### src/rtl/spi_test_pkg.sv
// Shared encodings for the SPI test-pattern generator: pattern modes, FSM states
// and default Galois LFSR feedback masks.
package spi_test_pkg;

  localparam logic [1:0] MODE_CNT   = 2'd0;
  localparam logic [1:0] MODE_WALK  = 2'd1;
  localparam logic [1:0] MODE_LFSR  = 2'd2;
  localparam logic [1:0] MODE_CONST = 2'd3;

  localparam logic [2:0] ST_IDLE      = 3'd0;
  localparam logic [2:0] ST_STROBE    = 3'd1;
  localparam logic [2:0] ST_WAIT_ACK  = 3'd2;
  localparam logic [2:0] ST_WAIT_DONE = 3'd3;
  localparam logic [2:0] ST_GAP       = 3'd4;

  localparam logic [7:0]  LFSR_TAPS_8  = 8'hB8;
  localparam logic [15:0] LFSR_TAPS_16 = 16'hB400;

  // Right-shifting Galois masks; unknown widths fall back to the 8-bit polynomial.
  function automatic logic [31:0] default_taps(input int width);
    case (width)
      16:      default_taps = {16'h0000, LFSR_TAPS_16};
      default: default_taps = {24'h000000, LFSR_TAPS_8};
    endcase
  endfunction

endpackage

### src/rtl/spi_pattern_gen_if.sv
// Handshake bundle between the pattern generator and its host / SPI master.
interface spi_pattern_gen_if #(
  parameter int unsigned DATA_WIDTH = 8
) ();

  logic                  ENABLE;
  logic [1:0]            MODE;
  logic                  BUSY;
  logic [DATA_WIDTH-1:0] DATA;
  logic                  START;
  logic                  ERR;
  logic [15:0]           WORD_CNT;

  modport master (output ENABLE, MODE, BUSY, input DATA, START, ERR, WORD_CNT);
  modport slave  (input ENABLE, MODE, BUSY, output DATA, START, ERR, WORD_CNT);

endinterface

### src/rtl/spi_pattern_core.sv
// Pattern registers plus the combinational next-word selector; load commits the
// offered word and latches the mode it was generated for.
module spi_pattern_core
  import spi_test_pkg::*;
#(
  parameter int unsigned           DATA_WIDTH  = 8,
  parameter logic [DATA_WIDTH-1:0] LFSR_SEED   = DATA_WIDTH'(8'h01),
  parameter logic [DATA_WIDTH-1:0] LFSR_TAPS   = DATA_WIDTH'(default_taps(DATA_WIDTH)),
  parameter logic [DATA_WIDTH-1:0] CONST_VALUE = DATA_WIDTH'(8'hA5)
) (
  input  logic                  clk,
  input  logic                  rst_n,
  input  logic                  load,
  input  logic [1:0]            mode,
  output logic [DATA_WIDTH-1:0] next_word
);

  logic [DATA_WIDTH-1:0] cnt_r;
  logic [DATA_WIDTH-1:0] walk_r;
  logic [DATA_WIDTH-1:0] lfsr_r;
  logic [1:0]            mode_r;
  logic                  first_r;
  logic                  reinit_s;

  function automatic logic [DATA_WIDTH-1:0] lfsr_step(input logic [DATA_WIDTH-1:0] v);
    lfsr_step = (v >> 1) ^ (v[0] ? LFSR_TAPS : '0);
  endfunction

  // Select the initial value on a mode change or first use, otherwise the successor.
  always_comb begin
    reinit_s  = first_r || (mode != mode_r);
    next_word = '0;
    case (mode)
      MODE_CNT:   next_word = reinit_s ? '0 : cnt_r + DATA_WIDTH'(1);
      MODE_WALK:  next_word = reinit_s ? DATA_WIDTH'(1)
                                       : {walk_r[DATA_WIDTH-2:0], walk_r[DATA_WIDTH-1]};
      MODE_LFSR:  next_word = reinit_s ? LFSR_SEED : lfsr_step(lfsr_r);
      MODE_CONST: next_word = CONST_VALUE;
      default:    next_word = '0;
    endcase
  end

  // Commit the offered word into the register of the mode that produced it.
  always_ff @(posedge clk or negedge rst_n) begin
    if (!rst_n) begin
      cnt_r   <= '0;
      walk_r  <= DATA_WIDTH'(1);
      lfsr_r  <= LFSR_SEED;
      mode_r  <= MODE_CNT;
      first_r <= 1'b1;
    end else if (load) begin
      mode_r  <= mode;
      first_r <= 1'b0;
      case (mode)
        MODE_CNT:  cnt_r  <= next_word;
        MODE_WALK: walk_r <= next_word;
        MODE_LFSR: lfsr_r <= next_word;
        default:   cnt_r  <= cnt_r;
      endcase
    end
  end

endmodule

### src/rtl/spi_pattern_gen.sv
// Handshaked SPI test-pattern source: offers a word with a one-cycle START, waits
// for the master's BUSY acknowledge and completion, then idles for a gap.
module spi_pattern_gen
  import spi_test_pkg::*;
#(
  parameter int unsigned           DATA_WIDTH  = 8,
  parameter int unsigned           GAP_CYCLES  = 1,
  parameter int unsigned           ACK_TIMEOUT = 8,
  parameter logic [DATA_WIDTH-1:0] LFSR_SEED   = DATA_WIDTH'(8'h01),
  parameter logic [DATA_WIDTH-1:0] LFSR_TAPS   = DATA_WIDTH'(default_taps(DATA_WIDTH)),
  parameter logic [DATA_WIDTH-1:0] CONST_VALUE = DATA_WIDTH'(8'hA5)
) (
  input  logic             CLK_1KHZ,
  input  logic             RESET_N,
  spi_pattern_gen_if.slave bus
);

  localparam int unsigned TW = $clog2(ACK_TIMEOUT + 1);
  localparam int unsigned GW = (GAP_CYCLES < 2) ? 1 : $clog2(GAP_CYCLES + 1);

  logic [2:0]            state_r;
  logic [DATA_WIDTH-1:0] data_r;
  logic                  start_r;
  logic                  err_r;
  logic [15:0]           word_cnt_r;
  logic [TW-1:0]         to_cnt_r;
  logic [GW-1:0]         gap_cnt_r;
  logic                  load_s;
  logic                  to_last_s;
  logic                  gap_last_s;
  logic [DATA_WIDTH-1:0] next_word_s;

  spi_pattern_core #(
    .DATA_WIDTH  (DATA_WIDTH),
    .LFSR_SEED   (LFSR_SEED),
    .LFSR_TAPS   (LFSR_TAPS),
    .CONST_VALUE (CONST_VALUE)
  ) u_core (
    .clk       (CLK_1KHZ),
    .rst_n     (RESET_N),
    .load      (load_s),
    .mode      (bus.MODE),
    .next_word (next_word_s)
  );

  // Launch decision and terminal-count detection for the ack and gap counters.
  always_comb begin
    if ((state_r == ST_IDLE) && bus.ENABLE && !bus.BUSY) begin
      load_s = 1'b1;
    end else begin
      load_s = 1'b0;
    end
    to_last_s  = ((32'(to_cnt_r) + 32'd1) >= ACK_TIMEOUT);
    gap_last_s = ((32'(gap_cnt_r) + 32'd1) >= GAP_CYCLES);
  end

  // Transfer FSM with registered outputs; a timeout skips WORD_CNT but sets ERR.
  always_ff @(posedge CLK_1KHZ or negedge RESET_N) begin
    if (!RESET_N) begin
      state_r    <= ST_IDLE;
      data_r     <= '0;
      start_r    <= 1'b0;
      err_r      <= 1'b0;
      word_cnt_r <= 16'h0000;
      to_cnt_r   <= '0;
      gap_cnt_r  <= '0;
    end else begin
      start_r <= 1'b0;
      case (state_r)
        ST_IDLE: begin
          if (load_s) begin
            state_r <= ST_STROBE;
            data_r  <= next_word_s;
            start_r <= 1'b1;
          end
        end
        ST_STROBE: begin
          state_r  <= ST_WAIT_ACK;
          to_cnt_r <= '0;
        end
        ST_WAIT_ACK: begin
          if (bus.BUSY) begin
            state_r <= ST_WAIT_DONE;
          end else if (to_last_s) begin
            err_r     <= 1'b1;
            state_r   <= ST_GAP;
            gap_cnt_r <= '0;
          end else begin
            to_cnt_r <= to_cnt_r + TW'(1);
          end
        end
        ST_WAIT_DONE: begin
          if (!bus.BUSY) begin
            state_r    <= ST_GAP;
            gap_cnt_r  <= '0;
            word_cnt_r <= word_cnt_r + 16'd1;
          end
        end
        ST_GAP: begin
          if (gap_last_s) begin
            state_r <= ST_IDLE;
          end else begin
            gap_cnt_r <= gap_cnt_r + GW'(1);
          end
        end
        default: state_r <= ST_IDLE;
      endcase
    end
  end

  assign bus.DATA     = data_r;
  assign bus.START    = start_r;
  assign bus.ERR      = err_r;
  assign bus.WORD_CNT = word_cnt_r;

endmodule
### src/flat_wrapper.sv
// flat-port wrapper written by rule: the top's interface ports become plain ports
module spi_pattern_gen_flat import spi_test_pkg::*;
#(
  parameter int unsigned           DATA_WIDTH  = 8,
  parameter int unsigned           GAP_CYCLES  = 1,
  parameter int unsigned           ACK_TIMEOUT = 8,
  parameter logic [DATA_WIDTH-1:0] LFSR_SEED   = DATA_WIDTH'(8'h01),
  parameter logic [DATA_WIDTH-1:0] LFSR_TAPS   = DATA_WIDTH'(default_taps(DATA_WIDTH)),
  parameter logic [DATA_WIDTH-1:0] CONST_VALUE = DATA_WIDTH'(8'hA5)
)
  (CLK_1KHZ, RESET_N, bus_ENABLE, bus_MODE, bus_BUSY, bus_DATA, bus_START, bus_ERR, bus_WORD_CNT);
  spi_pattern_gen_if #(.DATA_WIDTH(DATA_WIDTH)) bus_i ();
  input  logic CLK_1KHZ;
  input  logic RESET_N;
  input wire logic [$bits(bus_i.ENABLE)-1:0] bus_ENABLE;
  input wire logic [$bits(bus_i.MODE)-1:0] bus_MODE;
  input wire logic [$bits(bus_i.BUSY)-1:0] bus_BUSY;
  output wire logic [$bits(bus_i.DATA)-1:0] bus_DATA;
  output wire logic [$bits(bus_i.START)-1:0] bus_START;
  output wire logic [$bits(bus_i.ERR)-1:0] bus_ERR;
  output wire logic [$bits(bus_i.WORD_CNT)-1:0] bus_WORD_CNT;
  assign bus_i.ENABLE = bus_ENABLE;
  assign bus_i.MODE = bus_MODE;
  assign bus_i.BUSY = bus_BUSY;
  assign bus_DATA = bus_i.DATA;
  assign bus_START = bus_i.START;
  assign bus_ERR = bus_i.ERR;
  assign bus_WORD_CNT = bus_i.WORD_CNT;
  spi_pattern_gen #(.DATA_WIDTH(DATA_WIDTH), .GAP_CYCLES(GAP_CYCLES), .ACK_TIMEOUT(ACK_TIMEOUT), .LFSR_SEED(LFSR_SEED), .LFSR_TAPS(LFSR_TAPS), .CONST_VALUE(CONST_VALUE)) u_core (.CLK_1KHZ(CLK_1KHZ), .RESET_N(RESET_N), .bus(bus_i));
endmodule
### config.mk
export PLATFORM = asap7
export DESIGN_NAME = spi_pattern_gen_flat
export DESIGN_NICKNAME = d
export VERILOG_FILES = /design/src/rtl/spi_test_pkg.sv /design/src/rtl/spi_pattern_gen_if.sv /design/src/rtl/spi_pattern_core.sv /design/src/rtl/spi_pattern_gen.sv /design/src/flat_wrapper.sv
export SDC_FILE = /design/constraint.sdc
export NUM_CORES = 1
export LEC_CHECK = 0
export BUFFER_PORTS_ARGS = -buffer_cell BUFx2_ASAP7_75t_R
export CAP_MARGIN = 5
export CORE_MARGIN = 1
export CORE_UTILIZATION = 63
export CORNER = WC
export CTS_BUF_LIST = BUFx8_ASAP7_75t_R
export DETAILED_ROUTE_END_ITERATION = 10
export GPL_ROUTABILITY_DRIVEN = 0
export GPL_TIMING_DRIVEN = 0
export PLACE_DENSITY = 0.85
export SLEW_MARGIN = 20
export SYNTH_ARGS = -nofsm -noshare
export SYNTH_HDL_FRONTEND = slang
export SYNTH_SLANG_ARGS = --single-unit
### constraint.sdc
# times in ps, capacitances in fF
create_clock -name CLK_1KHZ -period 970 [get_ports CLK_1KHZ]
set_clock_uncertainty 15 [all_clocks]
set_input_delay 48.5 -clock CLK_1KHZ [delete_from_list [all_inputs] [get_ports CLK_1KHZ]]
set_output_delay 48.5 -clock CLK_1KHZ [all_outputs]
set_load 2 [all_outputs]
==> flow_summary_export.csv, run 1 <==
group,metric,value,unit
status,status,"complete, no violations",
floorplan,fp.dieH,10.5,um
power,power_density,4720,nW/um2
drt,first_pass_iters,4,
drt,final_antenna_net_count,0,
timing,period_share,53.9,%
drt,drc,0,
yosys,yosys.cell_types.count,33,
clock_tree,cts_tree,"built",
hold_path,hold_class,"input pin to asynchronous set/reset pin",
yosys,synth_comb_area_leader,"simple AND/OR/NAND/NOR gates",
floorplan,dieArea,110,um2
yosys,synthCells,304,
timing,tns,0,ps
yosys,synth_compound_area_share,17.0,%
setup_path,path_class,"flip-flop to flip-flop",
floorplan,ios,32,
yosys,ys.warnings.count,1,
final_layout,design_area,55.0,um2
clock_tree,cts_resized,0,
yosys,yosysSeqAreaShare,50.2,%
setup_path,slowest_delay,125,ps
setup_path,crit_chain,"OR2x2 > OR5x2 > OR3x1 > OR5x1 > XNOR2x2",
setup_path,crit_path_start_kind,"flip-flop",
final_layout,fillers,349,
setup_path,required,999,ps
place,port_buffers,31,
timing,final_hold_viol_count,0,
yosys,post_synth.cell_area_avg,0.149,um2
setup_path,r2r_start,"u_core.state_r[1]",
setup_path,worst_setup_path_end_kind,"flip-flop",
grt,grt_pass1_vias,2924,
drt,avgRoutedWirePerCell,1.63,um
timing,tightest_slew,121,ps
grt,grt_pass1_wl,1300,um
place,place_area,52.6,um2
setup_path,arrival,551,ps
final_layout,syn_to_final_growth,21.3,%
timing,fmax,1910,MHz
drt,vias,3078,
timing,holdWs,5.53,ps
timing,rsz0062_at_grt,"no",
place,hpwl,568,um
yosys,synth_area_leaders,"DFFASRHQNx1 50%, AO21x1 6.4%, INVx1 4.5%, AND2x2 4.2%, XNOR2x2 4.2%",
clock_tree,postCtsSetupRepairBufs,0,
setup_path,crit_fanout,7,
yosys,synth_most_common_cell,"DFFASRHQNx1",
floorplan,initial_core_util,64.3,%
final_layout,final_core_util,78.0,%
timing,setup_violations,0,
floorplan,rows,31,
timing,maxSlewViolCount,0,
setup_path,cp_top_family,"simple AND/OR/NAND/NOR gates",
clock_tree,cts_root_buf,"BUFx8",
yosys,synth_top_area_share,50.2,%
final_layout,nets,415,
floorplan,die_x,10.5,um
run,maxCapViolations,0,
grt,grt_use_total,9.21,%
drt,drtIter0Drc,109,
yosys,synth-xor-area-share,7.85,%
clock_tree,htree_levels,3,
clock_tree,hold_buffers,2,
yosys,ys_async_sr_fraction,100,%
grt,grt_max_degree,26,
yosys,synthesis.area,45.3,um2
yosys,ys.flop_type,"DFFASRHQNx1",
power,total_power,0.000259,W
clock_tree,cts.clk_slew.worst_paths,20,ps
clock_tree,clkLatencyLatePin,73,ps
yosys,synthAdderAreaFrac,0,%
timing,slew_headroom,62.1,%
setup_path,cpMaxStageDelayCell,"DFFASRHQNx1",
drt,wl,774,um
yosys,synth-simple-area-share,19.1,%
final_layout,final_layout_size_suffix_gt1_share,31.5,%
drt,vias_per_cell,6.48,
grt,grt-ovfl-total,0,
setup_path,cp_num_buf_inv,0,
yosys,ys_ff_latch,60,
floorplan,core-area,70.5,um2
clock_tree,clk_path_buf_depth,2,
timing,period_minus_slack,522,ps
power,peakVddDrop,1300,uV
clock_tree,cts_buffers,9,
yosys,synth_area_leader_cell,"DFFASRHQNx1",
final_layout,antenna_cells,0,
clock_tree,cts.sinks,60,
power,cellLeakagePower,491,nW
setup_path,setup.worst_path.start,"u_core.state_r[1]",
yosys,ys_top_cells_by_count,"60 x DFFASRHQNx1, 47 x INVx1, 33 x AO21x1",
cell families (layout without fill, tap and decap cells):
group | Yosys count | count (layout)
and+or+nand+nor | 93 | 93
AOI/OAI and AO/OA | 73 | 73
DFF | 60 | 60
buffers and inverters | 55 | 105
xor gates and xnor gates | 22 | 22
other | 1 | 60
area by class of cell:
cell class	count	area, um2	area share (%)
buffer	7	0.510	0.928
clock buffer	12	2.10	3.82
clock inverter	3	0.160	0.292
inverter	48	2.11	3.84
multi-input combinational	188	19.9	36.2
sequential	60	22.7	41.4
tap	62	1.81	3.29
tie	60	2.62	4.77
timing repair buffer	35	3.00	5.46
cell usage in the layout (no fill, tap or decap), types with 2 or more instances in the layout:
cell type    count
DFFASRHQNx1     60
TIEHIx1         60
INVx1           49
BUFx2           39
AO21x1          33
AND2x2          22
NAND2x1         20
OA21x2          17
NOR2x1          13
XNOR2x2         12
BUFx8           12
XOR2x2           8
AND3x1           8
OR3x1            6
OR2x2            6
OAI21x1          6
OR5x1            5
AO22x1           5
AND4x1           4
OA31x2           2
OR5x2            2
AOI22x1          2
OR4x1            2
OAI22x1          2
AO32x1           2
OA211x2          2
OR4x2            2
XNOR2x1          2
tightest hold or removal path, delay by kind of cell:
kind / cells / cell delay, ps
buf+inv: 3 / 84
power by group:
part           switching, W  internal, W  total [W]
Combinational     0.0000455    0.0000568   0.000103
Sequential        0.0000200    0.0000834   0.000104
Clock             0.0000199    0.0000332  0.0000532
Total             0.0000854     0.000173   0.000259
worst paths after layout:
kind / to / cells after the start / slack, ps
max in group asynchronous: u_core.u_core.walk_r[0] / 3 / 853
worst min register to register: u_core.bus.ERR / 1 / 69
worst max-delay path: u_core.bus.WORD_CNT[9] / 5 / 448
worst min-delay path: u_core.u_core.first_r / 3 / 6
worst max register to register: u_core.bus.WORD_CNT[9] / 5 / 448
min in group CLK_1KHZ: u_core.bus.ERR / 3 / 11
through the flow:
step | instances | setup slack (ps)
6_report | 475 | 448
5_1_grt | 475 | 436
4_1_cts | 475 | 447
3_5_place_dp | 458 | 451
3_3_place_gp | 456 | 452
2_1_floorplan | 363 | 467
per-layer routing:
layer  wire length, um  share of wire (%)  track usage, %
M7                   0                  0               0
M6                   0                  0               0
M5                  31                4.0            3.98
M4                  84                 11            2.94
M3                 400                 52            19.3
M2                 257                 33            18.9
flip-flops by register name, summed over array words and instances, names as in the netlist:
name,count
u_core.state_r,3
u_core.u_core.mode_r,2
u_core.bus.ERR,1
u_core.u_core.cnt_r,8
u_core.bus.DATA,8
u_core.u_core.walk_r,8
u_core.u_core.lfsr_r,8
u_core.bus.WORD_CNT,16
u_core.to_cnt_r,4
u_core.bus.START,1
u_core.u_core.first_r,1
No activity file was read; power rests on OpenSTA's default activity.
==> run 2: changes to the inputs <==
Settings changed: CORE_UTILIZATION 63 to 61, PLACE_DENSITY 0.85 to 0.83.
Clock period 970 ps to 500 ps, I/O delays scaled along.
==> run 2 against run 1 <==
  * Die area grew 2.7%
  * Global-route usage fell by 0.22 points
  * Setup slack lost 440 ps
  * Wire length up 1.7%
  * Maximum frequency is 5.7% higher
  * Utilization is 0.98 points lower
  * Cell count grew 1.1%
  * Critical endpoint is now u_core.bus.WORD_CNT[15]
  * Via count is 0.71% higher
  * Total power rose by 95%
  * Register-to-register slack got worse by 440 ps
==> flow_summary_export.csv, run 2 (same netlist as run 1, synthesis figures left out) <==
group,metric,value,unit
floorplan,ios,32,
final_layout,antenna_cells,0,
clock_tree,cts_tree,"built",
floorplan,dieArea,113,um2
grt,grt_use_total,8.98,%
setup_path,required,527,ps
setup_path,crit_path_start_kind,"flip-flop",
timing,setup_violations,0,
run,maxCapViolations,0,
final_layout,nets,420,
grt,grt_pass1_vias,2886,
clock_tree,cts_root_buf,"BUFx8",
grt,grt_max_degree,25,
clock_tree,clkLatencyLatePin,74,ps
floorplan,rows,31,
grt,grt_pass1_wl,1290,um
drt,vias,3100,
timing,fmax,2020,MHz
drt,first_pass_iters,2,
clock_tree,cts_buffers,9,
timing,maxSlewViolCount,0,
timing,tns,0,ps
setup_path,r2r_setup_slack,6,ps
clock_tree,htree_levels,3,
drt,wl,787,um
floorplan,initial_core_util,63.1,%
drt,vias_per_cell,6.46,
grt,grt-ovfl-total,0,
power,peakVddDrop,2600,uV
clock_tree,cts.sinks,60,
power,total_power,0.000507,W
setup_path,setup.worst_path.start,"u_core.bus.WORD_CNT[0]",
final_layout,largest_reg_flops,16,
setup_path,ff2ff_path_depth,5,
setup_path,r2r_start,"u_core.bus.WORD_CNT[0]",
timing,final_hold_viol_count,0,
floorplan,core-area,71.9,um2
floorplan,die_x,10.6,um
final_layout,syn_to_final_growth,22.1,%
hold_path,hold_class,"input pin to asynchronous set/reset pin",
status,status,"complete, no violations",
timing,period_minus_slack,494,ps
power,power_density,9150,nW/um2
timing,tightest_slew,129,ps
final_layout,mostFrequentLayoutCells,"60 x DFFASRHQNx1, 60 x TIEHIx1, 48 x INVx1, 42 x BUFx2, 33 x AO21x1",
place,port_buffers,31,
setup_path,path_class,"flip-flop to flip-flop",
drt,final_antenna_net_count,0,
timing,rsz0062_at_grt,"yes",
setup_path,timing.rr.end,"u_core.bus.WORD_CNT[15]",
setup_path,worst_setup_path_end_kind,"flip-flop",
power,cellLeakagePower,497,nW
timing,slew_headroom,59.8,%
clock_tree,cts.clk_slew.worst_paths,21,ps
setup_path,arrival,521,ps
drt,drtIter0Drc,79,
final_layout,final_layout_size_suffix_gt1_share,32.5,%
place,hpwl,580,um
timing,period_share,98.8,%
setup_path,crit_fanout,6,
floorplan,fp.dieH,10.6,um
clock_tree,clk_path_buf_depth,2,
drt,drc,0,
drt,avgRoutedWirePerCell,1.64,um
-- run 2: layer usage --
| metal | vias to the layer above | wire length [um] | track usage (%) |
|---|---|---|---|
| M1 | 1165 | - | - |
| M5 | 0 | 19 | 2.60 |
| M3 | 192 | 415 | 19.1 |
| M2 | 1719 | 270 | 19.1 |
| M6 | 0 | 0 | 0 |
| M4 | 24 | 82 | 3.01 |
| M7 | - | 0 | 0 |
-- run 2: critical path, stage by stage (launching register included) --
cell         delay (ps)
DFFASRHQNx1         100
OR2x2                47
OR5x2               101
OR4x2                92
OR5x1                85
XNOR2x1              21
-- run 2: worst max-delay path by stage --
stage                         endpoint  cells past startpoint
6_report       u_core.bus.WORD_CNT[15]                      5
3_3_place_gp   u_core.bus.WORD_CNT[15]                      5
4_1_cts        u_core.bus.WORD_CNT[15]                      5
3_5_place_dp   u_core.bus.WORD_CNT[15]                      5
5_1_grt        u_core.bus.WORD_CNT[15]                      5
2_1_floorplan  u_core.bus.WORD_CNT[15]                      5
-- run 2: power by group --
group / leakage, nW / total (W) / internal [W] / switching [W]
registers: 142 / 0.000200 / 0.000162 / 0.0000376
clock network: 41.4 / 0.000104 / 0.0000645 / 0.0000394
logic: 314 / 0.000203 / 0.000113 / 0.0000902
-- run 2: layout make-up --
cell class / instances / area [um2]
buffer: 7 / 0.525
clock buffer: 12 / 2.10
clock inverter: 3 / 0.160
fill: 368 / 16.5
inverter: 48 / 2.13
multi-input combinational: 188 / 19.9
sequential: 60 / 22.7
tap: 62 / 1.81
tie: 60 / 2.62
timing repair buffer: 40 / 3.32
-- run 2: what timing repair did --
item                                    CTS  global route
resized for setup                         1             1
endpoints found under the setup margin    6             4
hold buffers                              4             0
endpoints found under the hold margin    62             0
pin swaps                                 0             1
setup buffers                             2             1
-- run 2: through the flow --
step / worst slack (ps) / utilization (%) / instance area [um2] / hold WS, ps / cells
2_1_floorplan: -2.95 / - / 47.9 / -32.8 / 363
4_1_cts: 5.22 / 76.9 / 55.3 / 4.96 / 479
6_report: 5.85 / 77.0 / 55.3 / 9.01 / 480
5_1_grt: -4.25 / 77.0 / 55.3 / 10.2 / 480
3_5_place_dp: -22.4 / 73.1 / 52.5 / 22.5 / 458
3_3_place_gp: -18.9 / 72.3 / 52.0 / 65.9 / 456
==> run 3: changes to the inputs <==
Settings changed: CORE_UTILIZATION 61 to 58, PLACE_DENSITY 0.83 to 0.8, REMOVE_ABC_BUFFERS from default to 1, SYNTH_HIERARCHICAL from default to 1, SYNTH_MINIMUM_KEEP_SIZE from default to 0.
==> run 3 against run 2 <==
  * Utilization decreased by 6.0 points
  * Die area increased by 11%
  * Sequential power increased by 5%
  * First-iteration DRC count decreased by 28%
  * Synthesized cell count increased by 9.5%
  * Global-route usage decreased by 0.11 points
  * Clock power about the same
  * Combinational power about the same
  * Final area increased by 4.3%
  * Register-to-register slack improved by 11 ps
  * Synthesized area increased by 7.9%
  * Largest power group is now sequential cells
  * Clock-buffer cell count unchanged
==> flow_summary_export.csv, run 3 <==
group,metric,value,unit
status,status,"complete, no violations",
place,port_buffers,31,
final_layout,final_layout_size_suffix_gt1_share,31.4,%
setup_path,slowest_delay,93,ps
timing,rsz0062_at_grt,"no",
yosys,synth_most_common_cell,"DFFASRHQNx1",
drt,drtIter0Drc,57,
yosys,post_synth.cell_area_avg,0.147,um2
grt,grt_use_total,8.87,%
floorplan,dieArea,125,um2
setup_path,worst_setup_path_end_kind,"flip-flop",
setup_path,cpMaxStageDelayCell,"DFFASRHQNx1",
timing,fmax,2070,MHz
setup_path,crit_chain,"INVx2 > OR4x2 > INVx5 > INVx1 > OR3x2 > AND2x2 > AOI21x1",
timing,slew_headroom,54.8,%
yosys,ys_ff_latch,60,
final_layout,syn_to_final_growth,18.0,%
run,maxCapViolations,0,
floorplan,initial_core_util,60.2,%
drt,final_antenna_net_count,0,
power,peakVddDrop,2560,uV
drt,first_pass_iters,5,
timing,period_share,96.6,%
drt,vias,3262,
clock_tree,clk_path_buf_depth,2,
yosys,ys_top_cells_by_count,"60 x DFFASRHQNx1, 43 x INVx1, 24 x NAND2x1",
setup_path,crit_fanout,18,
yosys,ys_async_sr_fraction,100,%
floorplan,rows,33,
clock_tree,cts_root_buf,"BUFx8",
final_layout,largest_reg_flops,16,
setup_path,path_class,"flip-flop to flip-flop",
floorplan,core-area,81.3,um2
yosys,synthCells,333,
place,hpwl,634,um
yosys,ys.warnings.count,34,
yosys,synth_area_leaders,"DFFASRHQNx1 46%, NAND2x1 4.3%, XNOR2x2 4.3%, INVx1 3.8%, AO21x1 3.8%",
timing,period_minus_slack,483,ps
hold_path,hold_class,"input pin to asynchronous set/reset pin",
timing,final_hold_viol_count,0,
timing,tns,0,ps
timing,tightest_slew,145,ps
grt,grt_max_degree,22,
timing,setup_violations,0,
clock_tree,cts_tree,"built",
setup_path,r2r_setup_slack,17,ps
drt,avgRoutedWirePerCell,1.71,um
grt,grt_pass1_wl,1420,um
yosys,synth_top_area_share,46.5,%
setup_path,ff2ff_path_depth,7,
drt,vias_per_cell,6.58,
clock_tree,htree_levels,3,
floorplan,die_x,11.2,um
floorplan,ios,32,
timing,holdWs,3.57,ps
drt,m2Wirelength,314,um
yosys,yosys.cell_types.count,40,
setup_path,crit_path_start_kind,"flip-flop",
yosys,synth_area_leader_cell,"DFFASRHQNx1",
drt,route.m3.wl,445,um
final_layout,antenna_cells,0,
power,power_density,8960,nW/um2
timing,maxSlewViolCount,0,
setup_path,timing.rr.end,"u_core/u_core/lfsr_r[0]",
drt,drc,0,
clock_tree,clkLatencyLatePin,74,ps
clock_tree,cts.sinks,60,
place,place_ws,-121,ps
drt,wl,849,um
setup_path,required,526,ps
setup_path,r2r_start,"u_core/state_r[2]",
yosys,ys.flop_type,"DFFASRHQNx1",
timing,setup_ws,16.9,ps
yosys,synthesis.area,48.9,um2
clock_tree,cts_buffers,9,
setup_path,arrival,509,ps
power,cellLeakagePower,539,nW
clock_tree,cts.clk_slew.worst_paths,20,ps
final_layout,mostFrequentLayoutCells,"60 x DFFASRHQNx1, 60 x TIEHIx1, 43 x INVx1, 39 x BUFx2, 24 x NAND2x1",
floorplan,fp.dieH,11.2,um
drt,wl_m4,66,um
grt,grt-ovfl-total,0,
yosys,yosysSeqAreaShare,46.5,%
grt,grt_pass1_vias,3058,
final_layout,nets,433,
==> run 3: how the worst max path moves through the flow <==
stage	from	to	slack [ps]	cells past startpoint
6_report	u_core/state_r[2]	u_core/u_core/lfsr_r[0]	17	7
3_5_place_dp	u_core/state_r[2]	u_core/u_core/lfsr_r[0]	-121	7
3_3_place_gp	u_core/state_r[2]	u_core/u_core/lfsr_r[0]	-118	7
4_1_cts	u_core/state_r[2]	u_core/u_core/lfsr_r[0]	24	7
2_1_floorplan	u_core/state_r[2]	u_core/u_core/lfsr_r[0]	-47	7
5_1_grt	u_core/state_r[2]	u_core/u_core/lfsr_r[0]	5	7
==> run 3: routing by layer <==
layer  track usage [%]  part of all wire, %  up-vias
M7                   0                    0        -
M3                18.4                   52      162
M6                   0                    0        0
M5                3.00                  2.7        0
M2                19.1                   37     1832
M4                2.89                  7.8       26
M1                   -                    -     1242
==> run 3: cell type report <==
cell class                 instances  area, um2
tap                               66       1.92
sequential                        60       22.7
clock buffer                      12       2.10
multi-input combinational        207       22.5
timing repair buffer              43       3.66
tie                               60       2.62
clock inverter                     2      0.117
fill                             415       23.6
inverter                          46       2.10
==> run 3: what timing repair did <==
item	4_1_cts	5_1_grt
setup endpoints to repair	24	0
resized for setup	5	0
setup buffers	4	0
hold endpoints to repair	47	0
hold buffers	5	0
==> run 3: logic make-up after synthesis <==
kind of cell    share of synthesized area [%]
xor+xnor                                 7.06
other cells                             0.179
simple gates                             22.9
buf+inv                                  7.51
compound gates                           15.8
flops                                    46.5
==> run 3: critical path: cells and delay by family, from the launching register on <==
| kind | cells | cell delay (ps) |
|---|---|---|
| AO/OA/AOI/OAI | 1 | 19 |
| flip-flops | 1 | 93 |
| buffers and inverters | 3 | 103 |
| AND/OR/NAND/NOR | 3 | 217 |
==> run 3: power breakdown <==
part	leakage (nW)	switching, W	internal [W]
combinational	353	0.0000952	0.000108
clock	41.0	0.0000392	0.0000641
sequential	145	0.0000443	0.000167
==> run 3: metrics by stage <==
stage                     utilization (%)  area, um2  power (W)  std cells
after floorplan                         -       49.9   0.000367        373
after global placement               66.5       54.0   0.000406        470
after detailed placement             67.4       54.8   0.000410        473
after CTS                            71.0       57.7   0.000517        496
after global routing                 71.0       57.7   0.000535        496
final                                71.0       57.7   0.000518        496
